--- src/rtl/ram_arbiter_if.sv ---
// Bus bundle for ram_arbiter: two requester ports, the RAM command/response
// channel and the conflict counter. The arbiter uses the slave view; the
// requesters and the RAM model together use the master view.
interface ram_arbiter_if;
  logic        req0, req1;
  logic        we0, we1;
  logic [2:0]  access0, access1;
  logic [31:0] addr0, addr1;
  logic [31:0] wdata0, wdata1;
  logic        gnt0, gnt1;
  logic        rvalid0, rvalid1;
  logic [31:0] rdata0, rdata1;
  logic        err0, err1;
  logic        ram_load, ram_store;
  logic [2:0]  ram_access;
  logic [31:0] ram_addr, ram_wdata;
  logic [31:0] ram_rdata;
  logic [15:0] conflict_cnt;

  modport slave (
    input  req0, req1, we0, we1, access0, access1, addr0, addr1, wdata0, wdata1,
    input  ram_rdata,
    output gnt0, gnt1, rvalid0, rvalid1, rdata0, rdata1, err0, err1,
    output ram_load, ram_store, ram_access, ram_addr, ram_wdata, conflict_cnt
  );

  modport master (
    output req0, req1, we0, we1, access0, access1, addr0, addr1, wdata0, wdata1,
    output ram_rdata,
    input  gnt0, gnt1, rvalid0, rvalid1, rdata0, rdata1, err0, err1,
    input  ram_load, ram_store, ram_access, ram_addr, ram_wdata, conflict_cnt
  );
endinterface

--- src/rtl/ram_arbiter.sv ---
// Two-port round-robin arbiter in front of a single-ported RAM. Each access
// takes an ISSUE cycle (RAM strobes) and a RESP cycle (completion pulse),
// with illegal accesses completing with err and no RAM side effect.
module ram_arbiter #(
  parameter int unsigned ADDR_LIMIT = 4096
) (
  input logic          clk,
  input logic          rstn,
  ram_arbiter_if.slave bus
);

  typedef enum logic [1:0] {StIdle, StIssue, StResp} state_e;

  state_e      state_q, state_d;
  logic        port_q;  // winner of the latest arbitration, doubles as last-grant
  logic        we_q;
  logic [2:0]  access_q;
  logic [31:0] addr_q, wdata_q;
  logic [15:0] cnt_q;

  logic any_req, both_req, arb, win;
  logic bad_code, misalign, out_of_range, illegal, load_ok;

  assign any_req  = bus.req0 | bus.req1;
  assign both_req = bus.req0 & bus.req1;
  // On a tie the port that did not win last time is served.
  assign win      = both_req ? ~port_q : bus.req1;
  assign arb      = ((state_q == StIdle) || (state_q == StResp)) && any_req;

  // Next-state logic
  always_comb begin
    state_d = state_q;
    unique case (state_q)
      StIdle:  if (any_req) state_d = StIssue;
      StIssue: state_d = StResp;
      StResp:  state_d = any_req ? StIssue : StIdle;
      default: state_d = StIdle;
    endcase
  end

  // State register
  always_ff @(posedge clk or negedge rstn) begin
    if (!rstn) begin
      state_q <= StIdle;
    end else begin
      state_q <= state_d;
    end
  end

  // Capture the winner's command and count ties on every arbitration edge
  always_ff @(posedge clk or negedge rstn) begin
    if (!rstn) begin
      port_q   <= 1'b1;
      we_q     <= 1'b0;
      access_q <= '0;
      addr_q   <= '0;
      wdata_q  <= '0;
      cnt_q    <= '0;
    end else if (arb) begin
      port_q   <= win;
      we_q     <= win ? bus.we1 : bus.we0;
      access_q <= win ? bus.access1 : bus.access0;
      addr_q   <= win ? bus.addr1 : bus.addr0;
      wdata_q  <= win ? bus.wdata1 : bus.wdata0;
      if (both_req && (cnt_q != 16'hFFFF)) cnt_q <= cnt_q + 16'd1;
    end
  end

  // Legality of the latched access: code, alignment and address range
  always_comb begin
    bad_code = 1'b0;
    misalign = 1'b0;
    unique case (access_q)
      3'b000, 3'b100: misalign = 1'b0;
      3'b001, 3'b101: misalign = addr_q[0];
      3'b010:         misalign = |addr_q[1:0];
      default:        bad_code = 1'b1;
    endcase
  end

  assign out_of_range = addr_q >= ADDR_LIMIT;
  assign illegal      = bad_code | misalign | out_of_range | (we_q & access_q[2]);
  assign load_ok      = ~we_q & ~illegal;

  // Port-side and RAM-side outputs; everything idles at zero
  always_comb begin
    bus.gnt0       = 1'b0;
    bus.gnt1       = 1'b0;
    bus.rvalid0    = 1'b0;
    bus.rvalid1    = 1'b0;
    bus.rdata0     = '0;
    bus.rdata1     = '0;
    bus.err0       = 1'b0;
    bus.err1       = 1'b0;
    bus.ram_load   = 1'b0;
    bus.ram_store  = 1'b0;
    bus.ram_access = '0;
    bus.ram_addr   = '0;
    bus.ram_wdata  = '0;
    unique case (state_q)
      StIssue: begin
        if (port_q) bus.gnt1 = 1'b1;
        else        bus.gnt0 = 1'b1;
        bus.ram_access = access_q;
        bus.ram_addr   = addr_q;
        bus.ram_wdata  = wdata_q;
        bus.ram_load   = load_ok;
        bus.ram_store  = we_q & ~illegal;
      end
      StResp: begin
        if (port_q) begin
          bus.rvalid1 = 1'b1;
          bus.err1    = illegal;
          bus.rdata1  = load_ok ? bus.ram_rdata : '0;
        end else begin
          bus.rvalid0 = 1'b1;
          bus.err0    = illegal;
          bus.rdata0  = load_ok ? bus.ram_rdata : '0;
        end
      end
      default: ;
    endcase
  end

  assign bus.conflict_cnt = cnt_q;

endmodule

--- src/flat_wrapper.sv ---
// flat-port wrapper written by rule: the top's interface ports become plain ports
module ram_arbiter_flat 
#(
  parameter int unsigned ADDR_LIMIT = 4096
)
  (clk, rstn, bus_req0, bus_req1, bus_we0, bus_we1, bus_access0, bus_access1, bus_addr0, bus_addr1, bus_wdata0, bus_wdata1, bus_ram_rdata, bus_gnt0, bus_gnt1, bus_rvalid0, bus_rvalid1, bus_rdata0, bus_rdata1, bus_err0, bus_err1, bus_ram_load, bus_ram_store, bus_ram_access, bus_ram_addr, bus_ram_wdata, bus_conflict_cnt);
  ram_arbiter_if bus_i ();
  input logic clk;
  input logic rstn;
  input wire logic [$bits(bus_i.req0)-1:0] bus_req0;
  input wire logic [$bits(bus_i.req1)-1:0] bus_req1;
  input wire logic [$bits(bus_i.we0)-1:0] bus_we0;
  input wire logic [$bits(bus_i.we1)-1:0] bus_we1;
  input wire logic [$bits(bus_i.access0)-1:0] bus_access0;
  input wire logic [$bits(bus_i.access1)-1:0] bus_access1;
  input wire logic [$bits(bus_i.addr0)-1:0] bus_addr0;
  input wire logic [$bits(bus_i.addr1)-1:0] bus_addr1;
  input wire logic [$bits(bus_i.wdata0)-1:0] bus_wdata0;
  input wire logic [$bits(bus_i.wdata1)-1:0] bus_wdata1;
  input wire logic [$bits(bus_i.ram_rdata)-1:0] bus_ram_rdata;
  output wire logic [$bits(bus_i.gnt0)-1:0] bus_gnt0;
  output wire logic [$bits(bus_i.gnt1)-1:0] bus_gnt1;
  output wire logic [$bits(bus_i.rvalid0)-1:0] bus_rvalid0;
  output wire logic [$bits(bus_i.rvalid1)-1:0] bus_rvalid1;
  output wire logic [$bits(bus_i.rdata0)-1:0] bus_rdata0;
  output wire logic [$bits(bus_i.rdata1)-1:0] bus_rdata1;
  output wire logic [$bits(bus_i.err0)-1:0] bus_err0;
  output wire logic [$bits(bus_i.err1)-1:0] bus_err1;
  output wire logic [$bits(bus_i.ram_load)-1:0] bus_ram_load;
  output wire logic [$bits(bus_i.ram_store)-1:0] bus_ram_store;
  output wire logic [$bits(bus_i.ram_access)-1:0] bus_ram_access;
  output wire logic [$bits(bus_i.ram_addr)-1:0] bus_ram_addr;
  output wire logic [$bits(bus_i.ram_wdata)-1:0] bus_ram_wdata;
  output wire logic [$bits(bus_i.conflict_cnt)-1:0] bus_conflict_cnt;
  assign bus_i.req0 = bus_req0;
  assign bus_i.req1 = bus_req1;
  assign bus_i.we0 = bus_we0;
  assign bus_i.we1 = bus_we1;
  assign bus_i.access0 = bus_access0;
  assign bus_i.access1 = bus_access1;
  assign bus_i.addr0 = bus_addr0;
  assign bus_i.addr1 = bus_addr1;
  assign bus_i.wdata0 = bus_wdata0;
  assign bus_i.wdata1 = bus_wdata1;
  assign bus_i.ram_rdata = bus_ram_rdata;
  assign bus_gnt0 = bus_i.gnt0;
  assign bus_gnt1 = bus_i.gnt1;
  assign bus_rvalid0 = bus_i.rvalid0;
  assign bus_rvalid1 = bus_i.rvalid1;
  assign bus_rdata0 = bus_i.rdata0;
  assign bus_rdata1 = bus_i.rdata1;
  assign bus_err0 = bus_i.err0;
  assign bus_err1 = bus_i.err1;
  assign bus_ram_load = bus_i.ram_load;
  assign bus_ram_store = bus_i.ram_store;
  assign bus_ram_access = bus_i.ram_access;
  assign bus_ram_addr = bus_i.ram_addr;
  assign bus_ram_wdata = bus_i.ram_wdata;
  assign bus_conflict_cnt = bus_i.conflict_cnt;
  ram_arbiter #(.ADDR_LIMIT(ADDR_LIMIT)) u_core (.clk(clk), .rstn(rstn), .bus(bus_i));
endmodule
--- config.mk ---
export PLATFORM = asap7
export DESIGN_NAME = ram_arbiter_flat
export DESIGN_NICKNAME = d
export VERILOG_FILES = /design/src/rtl/ram_arbiter_if.sv /design/src/rtl/ram_arbiter.sv /design/src/flat_wrapper.sv
export SDC_FILE = /design/constraint.sdc
export NUM_CORES = 1
export LEC_CHECK = 0
export ABC_AREA = 1
export ABC_CLOCK_PERIOD_IN_PS = 267
export BUFFER_PORTS_ARGS = -buffer_cell BUFx2_ASAP7_75t_R
export CAP_MARGIN = 20
export CORE_UTILIZATION = 50
export CORNER = BC
export DETAILED_ROUTE_END_ITERATION = 12
export GPL_TIMING_DRIVEN = 0
export PLACE_DENSITY = 0.91
export SLEW_MARGIN = 20
export SYNTH_ARGS = -nofsm -noshare
export SYNTH_HDL_FRONTEND = slang
export SYNTH_SLANG_ARGS = --single-unit
--- constraint.sdc ---
# times in ps, capacitances in fF
create_clock -name clk -period 267 [get_ports clk]
set_clock_uncertainty 10 [all_clocks]
set_input_delay 40.05 -clock clk [delete_from_list [all_inputs] [get_ports clk]]
set_output_delay 40.05 -clock clk [all_outputs]
set_load 1 [all_outputs]
== Word-level counts from Yosys, hierarchy flattened ==
Index checks and enable logic that the tools add are counted.
Word-level totals
  logic and storage cells: 67
  bits of input ports: 172
  register bits after elaboration: 87
  output and inout bits: 155
Cells by class
  add/sub/neg operators: 1
  bitwise logic cells: 11
  $lt $le $gt $ge: 1
  mux-type cells: 30
  equal/unequal tests: 8
  reduce and logical (&&, ||, !) cells: 9
Operators by type and width (number)
  32-bit 2-to-1 mux: 9
  32-bit by 13-bit >= comparator with 1-bit output (second input constant): 1
  16-bit by 1-bit adder with 16-bit output (second input constant): 1
  1-bit 2-to-1 mux: 16
  16-bit inequality test (second input constant): 1
  3-bit equality test (second input constant): 2
  3-bit 2-to-1 mux: 2
  2-bit one-hot mux with 3 select lines: 1
  5-bit OR reduction: 1
  1-bit AND: 4
  1-bit OR: 4
  2-bit OR reduction: 2
  3-bit by 1-bit equality test with 1-bit output (second input constant): 1
  3-bit by 2-bit equality test with 1-bit output (second input constant): 1
  3-bit zero test: 1
  1-bit inverter: 3
  2-bit by 1-bit equality test with 1-bit output (second input constant): 1
  2-bit equality test (second input constant): 1
  1-bit logical AND: 2
  2-bit zero test: 1
  2-bit 2-to-1 mux: 1
  2-bit by 1-bit inequality test with 1-bit output (second input constant): 1
  1-bit one-hot mux with 2 select lines: 1
  2-bit AND reduction: 1
  1-bit logical OR: 1

== Longest topological paths before layout ==
Gate-level depths: netlist (run 1).
  depth after elaboration: 11
  gate-level depth with buffers: 9
  depth with buffers taken out: 8

== Worst setup path after synthesis (run 1) ==
OpenSTA, ideal clock, no wires.
  kind: reg2out
  from: register u_core.we_q
  to: output port bus_rdata0[22]
  cell stages (with the launch flop): 8
  arrival time: 179.2 ps
  path buffers: 1
  required time: 217.0 ps
  path slack: 37.7 ps
  path through: DFFASRHQNx1 > INVx2 > NAND2x1 > NAND2x2 > NOR3x2 > NAND3x2 > BUFx12f > NOR3x1
Between the ends
  word-level cells in the longest chain between the ends: 7
  elaborated cells between the ends (all ways): 8
  those cells by class: 3 x mux; 5 x bitwise
RTL lines
  start: declaration: RTL line ram_arbiter.sv:16  | logic we_q;
  start signal: assignment: RTL line ram_arbiter.sv:61  | we_q <= win ? bus.we1 : bus.we0;
  1-bit AND: RTL line ram_arbiter.sv:82  | assign illegal = bad_code | misalign | out_of_range | (we_q & access_q[2]);
  1-bit OR: RTL line ram_arbiter.sv:82
  1-bit inverter: RTL line ram_arbiter.sv:83  | assign load_ok = ~we_q & ~illegal;
  1-bit AND (*): RTL line ram_arbiter.sv:83
  32-bit 2-to-1 mux (*): RTL line ram_arbiter.sv:118  | bus.rdata0 = load_ok ? bus.ram_rdata : '0;
  32-bit 2-to-1 mux (*): RTL line ram_arbiter.sv:111  | if (port_q) begin
  32-bit 2-to-1 mux (*): RTL line ram_arbiter.sv:100  | unique case (state_q)
  end: declaration: RTL line flat_wrapper.sv:25  | output wire logic [$bits(bus_i.rdata0)-1:0] bus_rdata0;
Mark *: on every way between the ends. The rest lies on a longest branch, timed or not.

== Final worst setup path (run 1) ==
  from: register u_core.access_q[2]
  to: output port bus_rdata0[5]
Between the ends
  word-level cells in the longest chain between the ends: 11
  elaborated cells between the ends (all ways): 18
  those cells by class: 4 x eq/ne; 5 x mux; 6 x bitwise; 3 x reduce/logical
RTL lines
  start: declaration: RTL line ram_arbiter.sv:17  | logic [2:0] access_q;
  start signal: assignment: RTL line ram_arbiter.sv:62  | access_q <= win ? bus.access1 : bus.access0;
  3-bit by 1-bit equality test with 1-bit output (tied with other cells): RTL line ram_arbiter.sv:73  | unique case (access_q)
  2-bit OR reduction / 5-bit OR reduction (equally long branches)
  1-bit one-hot mux with 2 select lines / 1-bit 2-to-1 mux (equally long branches): RTL line ram_arbiter.sv:73
  1-bit OR (2 in series): RTL line ram_arbiter.sv:82
  1-bit OR (*): RTL line ram_arbiter.sv:82
  1-bit inverter (*): RTL line ram_arbiter.sv:83
  1-bit AND (*): RTL line ram_arbiter.sv:83
  32-bit 2-to-1 mux (*): RTL line ram_arbiter.sv:118
  32-bit 2-to-1 mux (*): RTL line ram_arbiter.sv:111
  32-bit 2-to-1 mux (*): RTL line ram_arbiter.sv:100
Marked as above.

==> impl_metrics.env, run 1 <==
export IMPL_postSynthAreaPerCell_sq_um=0.129
export IMPL_worstPathArrival_ps=240
export IMPL_antenna_cells=0
export IMPL_max_cap_violations=0
export IMPL_yosysTopAreaCell="DFFASRHQNx1"
export IMPL_fp_row_count=50
export IMPL_first_pass_iters=4
export IMPL_cts_tree="done"
export IMPL_drc=0
export IMPL_drive_gt1_frac=0.527
export IMPL_clk_latency_ps=49
export IMPL_power_leakage_nw=70.6
export IMPL_fin_crit_sh=1.09
export IMPL_syn_inst=720
export IMPL_tightest_slew_ps=49.8
export IMPL_numClockSinks=87
export IMPL_hold_class="in2reg"
export IMPL_cts_buffers=9
export IMPL_seq_area_sq_um=33.0
export IMPL_htree_levels=3
export IMPL_grt_pass1_vias=8031
export IMPL_grt_usage=0.129
export IMPL_start_kind="register"
export IMPL_timing_critical_path_mode_cell="BUFx3"
export IMPL_die_x_um=15.7
export IMPL_multi_input_area_sq_um=48.9
export IMPL_path_clk_slew_ps=21
export IMPL_outcome="complete, but fails checks"
export IMPL_fin_ws_ps=-23.4
export IMPL_grt_remaining_overflow=0
export IMPL_ant_nets=0
export IMPL_power_per_cell_area_nw_per_um2=13700
export IMPL_die_area_sq_um=245
export IMPL_worst_setup_path_type="reg2out"
export IMPL_initialDrtViolationCount=113
export IMPL_netlist_area_sq_um=93.2
export IMPL_critPathTopFamily="buffers and inverters"
export IMPL_slew_headroom=0.844
export IMPL_cp_num_buf_inv=4
export IMPL_core_area_sq_um=184
export IMPL_maxSlewViolCount=0
export IMPL_async_flop_share=1.00
export IMPL_ys_types=32
export IMPL_root_buffer="BUFx4"
export IMPL_failed_checks="negative setup slack"
export IMPL_setup_violations=64
export IMPL_die_h_um=15.7
export IMPL_yosys_warnings=1
export IMPL_synth_ff_type="DFFASRHQNx1"
export IMPL_cp_data_required_time_ps=217
export IMPL_synth_top_cells_by_count="139 x OA21x2, 120 x INVx1, 87 x DFFASRHQNx1"
export IMPL_min_period_ps=290
export IMPL_cp_end_kind="output pin"
export IMPL_preCtsSetupSlack_ps=7.44
export IMPL_clockBufferDepth=2
export IMPL_vias=8436
export IMPL_vias_per_cell=6.66
export IMPL_slowest_delay_ps=45
export IMPL_ys_seq_area_frac=0.354
export IMPL_cp_max_fo=10
export IMPL_start_util=0.507
export IMPL_wirelength_mm=2.68
export IMPL_finalHoldViolations=0
export IMPL_critPathSlowestCell="DFFASRHQNx1"
export IMPL_yosysMostFrequentCell="OA21x2"
export IMPL_gp_congestion=0.565
export IMPL_grt_start_max_net_pins=33
export IMPL_wl_per_cell_um=2.12
export IMPL_final_fill_count=921
export IMPL_rsz0062_at_grt="yes"
export IMPL_synth_area_leaders="DFFASRHQNx1 35%, OA21x2 15%, NOR3x1 11%, AND3x1 6.9%, AO21x1 6.0%"
export IMPL_netlist_area_leader_share=0.354
export IMPL_grt_pass1_wl_mm=4.06
export IMPL_io_pins=327
export IMPL_num_nets_final=1333
export IMPL_dp_hpwl_mm=2.15
export IMPL_power_total_mw=1.77
export IMPL_ir_drop_v=0.00430
export IMPL_area_growth_pct=38.7
export IMPL_path_cells="BUFx3, NAND2x1, OA21x2, NOR3x2, NAND3x2, BUFx6f, BUFx12f, NOR3x1, BUFx3"
export IMPL_max_freq_ghz=3.44
export IMPL_io_buffer_count=326
export IMPL_synth_seq_cells=87
==> final timing paths <==
path / startpoint / to / slack [ps] / depth (start not counted)
max in group asynchronous: rstn / u_core.port_q / 173 / 5
setup reg to reg: u_core.bus.conflict_cnt[0] / u_core.bus.conflict_cnt[2] / 43 / 8
min in group asynchronous: rstn / u_core.bus.conflict_cnt[8] / 14 / 4
setup / recovery: u_core.access_q[2] / bus_rdata0[5] / -23 / 9
hold / removal: bus_wdata1[18] / u_core.wdata_q[18] / 4 / 3
hold reg to reg: u_core.wdata_q[22] / u_core.wdata_q[22] / 38 / 2
==> metrics by stage <==
stage | instance area (sq um) | cells | utilization | hold WS [ps] | TNS [ps]
floorplan | 96.9 | 806 | - | 4.26 | 0
global placement | 124 | 1232 | 0.673 | 37.4 | 0
detailed placement | 125 | 1235 | 0.678 | 34.4 | 0
CTS | 128 | 1265 | 0.699 | 3.50 | -1254
global route | 129 | 1266 | 0.703 | 1.64 | -1740
finish | 129 | 1266 | 0.703 | 4.44 | -1213
==> final cells by class <==
type	instances	share of cell area
Clock buffer	13	0.0117
Multi-Input combinational cell	442	0.379
Tap cell	100	0.0226
Clock inverter	3	0.00226
Timing Repair Buffer	344	0.207
Sequential cell	87	0.255
Inverter	129	0.0451
Tie cell	87	0.0295
Buffer	61	0.0477
==> registers in the layout, summed over array words and instances (netlist names) <==
| register | count |
|---|---|
| u_core.we_q | 1 |
| u_core.state_q | 2 |
| u_core.addr_q | 32 |
| u_core.access_q | 3 |
| u_core.bus.conflict_cnt | 16 |
| u_core.wdata_q | 32 |
| u_core.port_q | 1 |
==> cell families after synthesis <==
group / after synthesis / share of synthesized area
AO/OA/AOI/OAI: 227 / 0.241
flip-flops: 87 / 0.354
XOR/XNOR: 11 / 0.0189
AND/OR/NAND/NOR: 204 / 0.260
buffers and inverters: 190 / 0.126
other: 1 / 0.000469
==> timing repair <==
action / 4_1_cts / 5_1_grt
hold buffers: 3 / 0
resized for setup: 50 / 9
endpoints found under the hold margin: 10 / 0
pin swaps: 3 / 1
gates cloned: 4 / 1
setup endpoints to repair: 64 / 64
setup buffers: 7 / 0
==> layout by cell type (no fill, tap or decap), types with 2 or more instances in the layout <==
master       Yosys  routed
TIEHIx1          1      87
OA21x2         139     139
XOR2x2          10      10
INVx4            1       2
OAI21x1         13      13
DFFASRHQNx1     87      87
NOR3x2           4       8
NAND2x1         24      24
INVx1          120     118
AND3x1          74      74
BUFx4f           3       9
BUFx12f          6       6
AO21x1          64      64
NOR3x1          63      59
AND4x1          14      14
BUFx6f           2       6
INVx2            8      10
NAND2x2          3       3
INVx5            0       2
NOR2x1           9       9
BUFx4            0       9
BUFx3            6      48
BUFx16f          0       3
AND2x2           6       6
BUFx8            0       3
BUFx2           44     334
NAND3x2          2       2
AO21x2           9       9
==> power by group <==
group          leakage [nW]  internal [mW]  switching [mW]
logic                  59.1          0.412           0.402
registers              10.0          0.560          0.0766
clock network          1.41          0.144           0.177
==> worst min-delay path, delay by kind of cell <==
kind / cells / cell delay (ps)
compound gates: 2 / 27
buf+inv: 1 / 10
==> metal layers <==
metal	vias to the layer above	wire, um	track usage
M1	3159	-	-
M2	4417	879	0.271
M3	702	1260	0.257
M4	156	400	0.0592
M5	2	144	0.0472
M6	0	0	0
M7	-	0	0
Power figures use the tool's default switching activity.
==> run 2: changes to the inputs <==
--- a/config.mk
+++ b/config.mk
@@ -6,7 +6,7 @@
 export NUM_CORES = 1
 export LEC_CHECK = 0
 export ABC_AREA = 1
-export ABC_CLOCK_PERIOD_IN_PS = 267
+export ABC_CLOCK_PERIOD_IN_PS = 280
 export BUFFER_PORTS_ARGS = -buffer_cell BUFx2_ASAP7_75t_R
 export CAP_MARGIN = 20
 export CORE_UTILIZATION = 50
==> constraint.sdc (replaced) <==
# times in ps, capacitances in fF
create_clock -name clk -period 280 [get_ports clk]
set_clock_uncertainty 10 [all_clocks]
set_input_delay 42 -clock clk [delete_from_list [all_inputs] [get_ports clk]]
set_output_delay 42 -clock clk [all_outputs]
set_load 1 [all_outputs]
==> run 2 against run 1 <==
Compared with the run above:
- the run still ends with negative setup slack unresolved
- sequential power decreased by 4.6%
- flip-flop and latch count unchanged
- routed wire length about the same
- worst setup slack improved by 11 ps
- critical path type unchanged
==> impl_metrics.env, run 2 (synthesis gave the netlist of run 1 again) <==
export IMPL_outcome="complete, but fails checks"
export IMPL_failed_checks="negative setup slack"
export IMPL_gp_congestion=0.565
export IMPL_power_total_mw=1.69
export IMPL_dpl_instance_area_sq_um=125
export IMPL_cp_data_required_time_ps=228
export IMPL_hold_depth=3
export IMPL_drc=0
export IMPL_root_buffer="BUFx4"
export IMPL_maxSlewViolCount=0
export IMPL_wirelength_mm=2.68
export IMPL_cp_max_fo=10
export IMPL_worst_setup_path_type="reg2out"
export IMPL_grt_start_max_net_pins=33
export IMPL_vias=8379
export IMPL_min_period_ps=293
export IMPL_wl_per_cell_um=2.12
export IMPL_clk_latency_ps=49
export IMPL_ir_drop_v=0.00410
export IMPL_die_h_um=15.7
export IMPL_mostFrequentLayoutCells="334 x BUFx2, 139 x OA21x2, 118 x INVx1, 87 x DFFASRHQNx1, 87 x TIEHIx1"
export IMPL_slew_headroom=0.845
export IMPL_io_buffer_count=326
export IMPL_first_pass_iters=4
export IMPL_hold_class="in2reg"
export IMPL_cp_end_kind="output pin"
export IMPL_fin_crit_sh=1.04
export IMPL_htree_levels=3
export IMPL_timing_critical_path_mode_cell="BUFx3"
export IMPL_num_nets_final=1333
export IMPL_slowest_delay_ps=45
export IMPL_initialDrtViolationCount=125
export IMPL_layout_commonest_cell="BUFx2"
export IMPL_start_util=0.507
export IMPL_io_pins=327
export IMPL_dpl_cell_count=1235
export IMPL_setup_violations=64
export IMPL_cts_buffers=9
export IMPL_die_area_sq_um=245
export IMPL_start_kind="register"
export IMPL_worst_hold_slack_ps=6.61
export IMPL_final_util=0.703
export IMPL_dr_wl_m4_um=398
export IMPL_tightest_slew_ps=49.7
export IMPL_wirelength_m2_um=879
export IMPL_worstPathArrival_ps=241
export IMPL_finalHoldViolations=0
export IMPL_grt_pass1_vias=8022
export IMPL_max_freq_ghz=3.42
export IMPL_grt_pass1_wl_mm=4.06
export IMPL_design_area_sq_um=129
export IMPL_path_cells="BUFx3, NAND2x1, OA21x2, NOR3x2, NAND3x2, BUFx6f, BUFx12f, NOR3x1, BUFx3"
export IMPL_numClockSinks=87
export IMPL_final_instance_count_excl_fill=1266
export IMPL_rsz0062_at_grt="yes"
export IMPL_path_clk_slew_ps=21
export IMPL_wl_m3_mm=1.26
export IMPL_cts_tree="done"
export IMPL_clockBufferDepth=2
export IMPL_power_leakage_nw=70.6
export IMPL_grt_remaining_overflow=0
export IMPL_fin_setup_tns_ps=-513
export IMPL_die_x_um=15.7
export IMPL_reg2regPathDepth=8
export IMPL_critPathSlowestCell="DFFASRHQNx1"
export IMPL_fp_row_count=50
export IMPL_grt_usage=0.129
export IMPL_drive_gt1_frac=0.527
export IMPL_preCtsSetupSlack_ps=18.5
export IMPL_fin_ws_ps=-12.5
export IMPL_max_cap_violations=0
export IMPL_area_growth_pct=38.7
export IMPL_ant_nets=0
export IMPL_antenna_cells=0
export IMPL_power_per_cell_area_nw_per_um2=13100
export IMPL_core_area_sq_um=184
export IMPL_vias_per_cell=6.62
export IMPL_dp_hpwl_mm=2.15
## run 2: cell counts in the layout (fill, tap and decap cells not counted)
No cell type changed its count.
## run 2: path summary, 6_finish.rpt
check,from,endpoint,slack [ps]
hold / removal,bus_wdata1[18],u_core.wdata_q[18],7
hold reg to reg,u_core.wdata_q[22],u_core.wdata_q[22],38
min in group asynchronous,rstn,u_core.bus.conflict_cnt[8],14
setup / recovery,u_core.access_q[2],bus_rdata0[5],-13
setup reg to reg,u_core.bus.conflict_cnt[0],u_core.bus.conflict_cnt[2],56
max in group asynchronous,rstn,u_core.port_q,184
## run 2: worst max-delay path, delay by kind of cell (launching register included)
kind / cells / cell delay (ps)
simple gates: 4 / 48
flops: 1 / 45
compound gates: 1 / 21
buf+inv: 4 / 71
## run 2: what timing repair did
item / CTS / global route
hold buffers: 2 / 1
setup buffers: 7 / 0
cloned: 4 / 1
resized for setup: 50 / 9
hold endpoints to repair: 10 / 1
endpoints found under the setup margin: 64 / 64
pin swaps: 3 / 1
## run 2: metal layers
layer | global-route usage | vias up | share of wire
M5 | 0.0472 | 2 | 0.053
M3 | 0.256 | 693 | 0.47
M6 | 0 | 0 | 0
M1 | - | 3159 | -
M4 | 0.0592 | 157 | 0.15
M7 | 0 | - | 0
M2 | 0.271 | 4368 | 0.33
## run 2: where the power goes
group,switching (mW),total (mW),internal (mW),leakage (nW)
Clock,0.168,0.306,0.137,1.41
Combinational,0.383,0.776,0.393,59.1
Sequential,0.0729,0.607,0.534,10.0
## run 2: final cells by class
class,count,area (sq um)
flip-flops and latches,87,33.0
repair buffers,344,26.8
multi-input cells,442,48.9
plain buffers,61,6.17
well taps,100,2.92
fillers,921,54.5
tie cells,87,3.81
clock buffers,13,1.52
clock inverters,3,0.292
inverters,129,5.83
==> run 3: changes to the inputs <==
--- a/config.mk
+++ b/config.mk
@@ -7,13 +7,13 @@
 export LEC_CHECK = 0
 export ABC_AREA = 1
 export ABC_CLOCK_PERIOD_IN_PS = 280
-export BUFFER_PORTS_ARGS = -buffer_cell BUFx2_ASAP7_75t_R
 export CAP_MARGIN = 20
-export CORE_UTILIZATION = 50
+export CORE_UTILIZATION = 55
 export CORNER = BC
 export DETAILED_ROUTE_END_ITERATION = 12
+export DONT_BUFFER_PORTS = 1
 export GPL_TIMING_DRIVEN = 0
-export PLACE_DENSITY = 0.91
+export PLACE_DENSITY = 0.81
 export SLEW_MARGIN = 20
 export SYNTH_ARGS = -nofsm -noshare
 export SYNTH_HDL_FRONTEND = slang
==> constraint.sdc (replaced) <==
# times in ps, capacitances in fF
create_clock -name clk -period 280 [get_ports clk]
set_clock_uncertainty 10 [all_clocks]
set_input_delay 42 -clock clk [delete_from_list [all_inputs] [get_ports clk]]
set_output_delay 42 -clock clk [all_outputs]
set_load 10 [all_outputs]
==> run 3 against run 2 <==
Compared with the run above:
- the run still ends with negative setup slack unresolved
- non-clock buffer count down 248
- die area down 8.0%
- worst setup slack better by 4.7 ps
- combinational power up 25%
- count of clock-buffer cells in the layout down 1
- global-route usage up 1.5 points
- critical path type unchanged
- largest cell class unchanged
- sequential power about the same
==> impl_metrics.env, run 3 (synthesis gave the netlist of run 1 again) <==
export IMPL_maxSlewViolCount=0
export IMPL_r2r_end="u_core.bus.conflict_cnt[5]"
export IMPL_die_area_sq_um=225
export IMPL_grt_pass1_wl_mm=4.06
export IMPL_cts_buffers=9
export IMPL_max_cap_violations=0
export IMPL_min_to="u_core.addr_q[7]"
export IMPL_failed_checks="negative setup slack"
export IMPL_cts_tree="done"
export IMPL_r2r_slack_ps=48
export IMPL_first_pass_iters=3
export IMPL_grt_usage=0.144
export IMPL_die_x_um=15.0
export IMPL_fp_row_count=47
export IMPL_hold_depth=3
export IMPL_r2r_start="u_core.bus.conflict_cnt[2]"
export IMPL_io_pins=327
export IMPL_dp_hpwl_mm=1.97
export IMPL_setup_violations=53
export IMPL_fin_ws_ps=-7.86
export IMPL_ir_drop_v=0.00459
export IMPL_gp_congestion=0.584
export IMPL_power_total_mw=1.88
export IMPL_outcome="complete, but fails checks"
export IMPL_antenna_cells=0
export IMPL_numClockSinks=87
export IMPL_grt_start_max_net_pins=88
export IMPL_initialDrtViolationCount=187
export IMPL_rsz0062_at_grt="yes"
export IMPL_vias=7624
export IMPL_power_leakage_nw=63.2
export IMPL_area_growth_pct=29.1
export IMPL_power_per_cell_area_nw_per_um2=15600
export IMPL_wl_per_cell_um=2.68
export IMPL_vias_per_cell=7.53
export IMPL_final_fill_count=721
export IMPL_max_freq_ghz=3.47
export IMPL_num_nets_final=1085
export IMPL_hold_class="in2reg"
export IMPL_path_clk_slew_ps=21
export IMPL_die_h_um=15.0
export IMPL_min_period_ps=288
export IMPL_reg2regPathDepth=8
export IMPL_wirelength_mm=2.72
export IMPL_worstPathArrival_ps=236
export IMPL_cp_max_fo=6
export IMPL_hold_start="bus_addr0[7]"
export IMPL_grt_pass1_vias=7152
export IMPL_grt_remaining_overflow=0
export IMPL_htree_levels=3
export IMPL_worst_hold_slack_ps=5.60
export IMPL_ant_nets=0
export IMPL_io_buffer_count=0
export IMPL_root_buffer="BUFx4"
export IMPL_core_area_sq_um=164
export IMPL_start_kind="register"
export IMPL_finalHoldViolations=0
export IMPL_mostFrequentLayoutCells="139 x OA21x2, 116 x INVx1, 109 x BUFx2, 87 x DFFASRHQNx1, 87 x TIEHIx1"
export IMPL_tightest_slew_ps=133
export IMPL_drive_gt1_frac=0.484
export IMPL_slew_headroom=0.584
export IMPL_drc=0
export IMPL_worst_setup_path_type="reg2out"
export IMPL_clk_latency_ps=48
export IMPL_start_util=0.567
export IMPL_layout_commonest_cell="OA21x2"
export IMPL_cp_data_required_time_ps=228
export IMPL_clockBufferDepth=2
export IMPL_fin_crit_sh=1.03
export IMPL_cp_end_kind="output pin"
[run 3: cell types whose count changed in the layout (fill, tap and decap cells not counted), sizes merged]
cell,delta
INV,+1
BUF,-249
[run 3: through the flow]
stage           util  cells  setup TNS, ps  instance area [sq um]  worst slack, ps
2_1_floorplan      -    806              0                   96.9             26.7
3_3_place_gp   0.606    900              0                   99.7             10.6
3_5_place_dp   0.606    900              0                   99.7             8.43
4_1_cts        0.723   1004           -383                    119            -9.99
5_1_grt        0.731   1012           -882                    120            -19.1
6_report       0.731   1012           -227                    120            -7.86
[run 3: area by class of cell]
cell class | count | area, sq um | share of cell area
inverter | 129 | 6.01 | 0.0499
timing repair buffer | 96 | 8.92 | 0.0742
sequential | 87 | 33.0 | 0.274
clock buffer | 12 | 1.40 | 0.0116
multi-input combinational | 442 | 56.8 | 0.472
tie | 87 | 3.81 | 0.0316
buffer | 61 | 7.26 | 0.0604
tap | 94 | 2.74 | 0.0228
clock inverter | 4 | 0.335 | 0.00279
[run 3: report_power, final]
part	switching [mW]	internal, mW
logic	0.629	0.341
clock network	0.166	0.130
registers	0.0747	0.534
total	0.870	1.01
[run 3: worst max-delay path by stage]
stage,endpoint,start,cells past startpoint,slack (ps)
3_5_place_dp,bus_rdata0[25],u_core.state_q[1],7,8
6_report,bus_rdata0[21],u_core.access_q[2],8,-8
3_3_place_gp,bus_rdata0[25],u_core.state_q[1],7,11
2_1_floorplan,bus_rdata0[22],u_core.we_q,7,27
4_1_cts,bus_rdata0[10],u_core.access_q[2],7,-10
5_1_grt,bus_rdata0[21],u_core.addr_q[1],7,-19
[run 3: critical path, stage by stage, from the launching register on]
cell,delay (ps)
DFFASRHQNx1,53
INVx2,13
NAND2x2,9
NAND2x2,11
NOR3x2,14
NAND3x2,17
BUFx6f,22
BUFx12f,19
NOR3x2,20
[run 3: per-layer routing]
metal  part of all wire  wire [um]  track usage
M2                 0.30        821        0.291
M3                 0.47       1290        0.287
M5                0.068        185       0.0597
M7                    0          0            0
M4                 0.16        421       0.0717
M6                    0          0            0
[run 3: what timing repair did]
item                                    CTS  global route
gates cloned                              8             0
endpoints found under the setup margin   64            71
hold buffers                             70             1
setup buffers                            10             7
hold endpoints to repair                155             5
pin swaps                                26            10
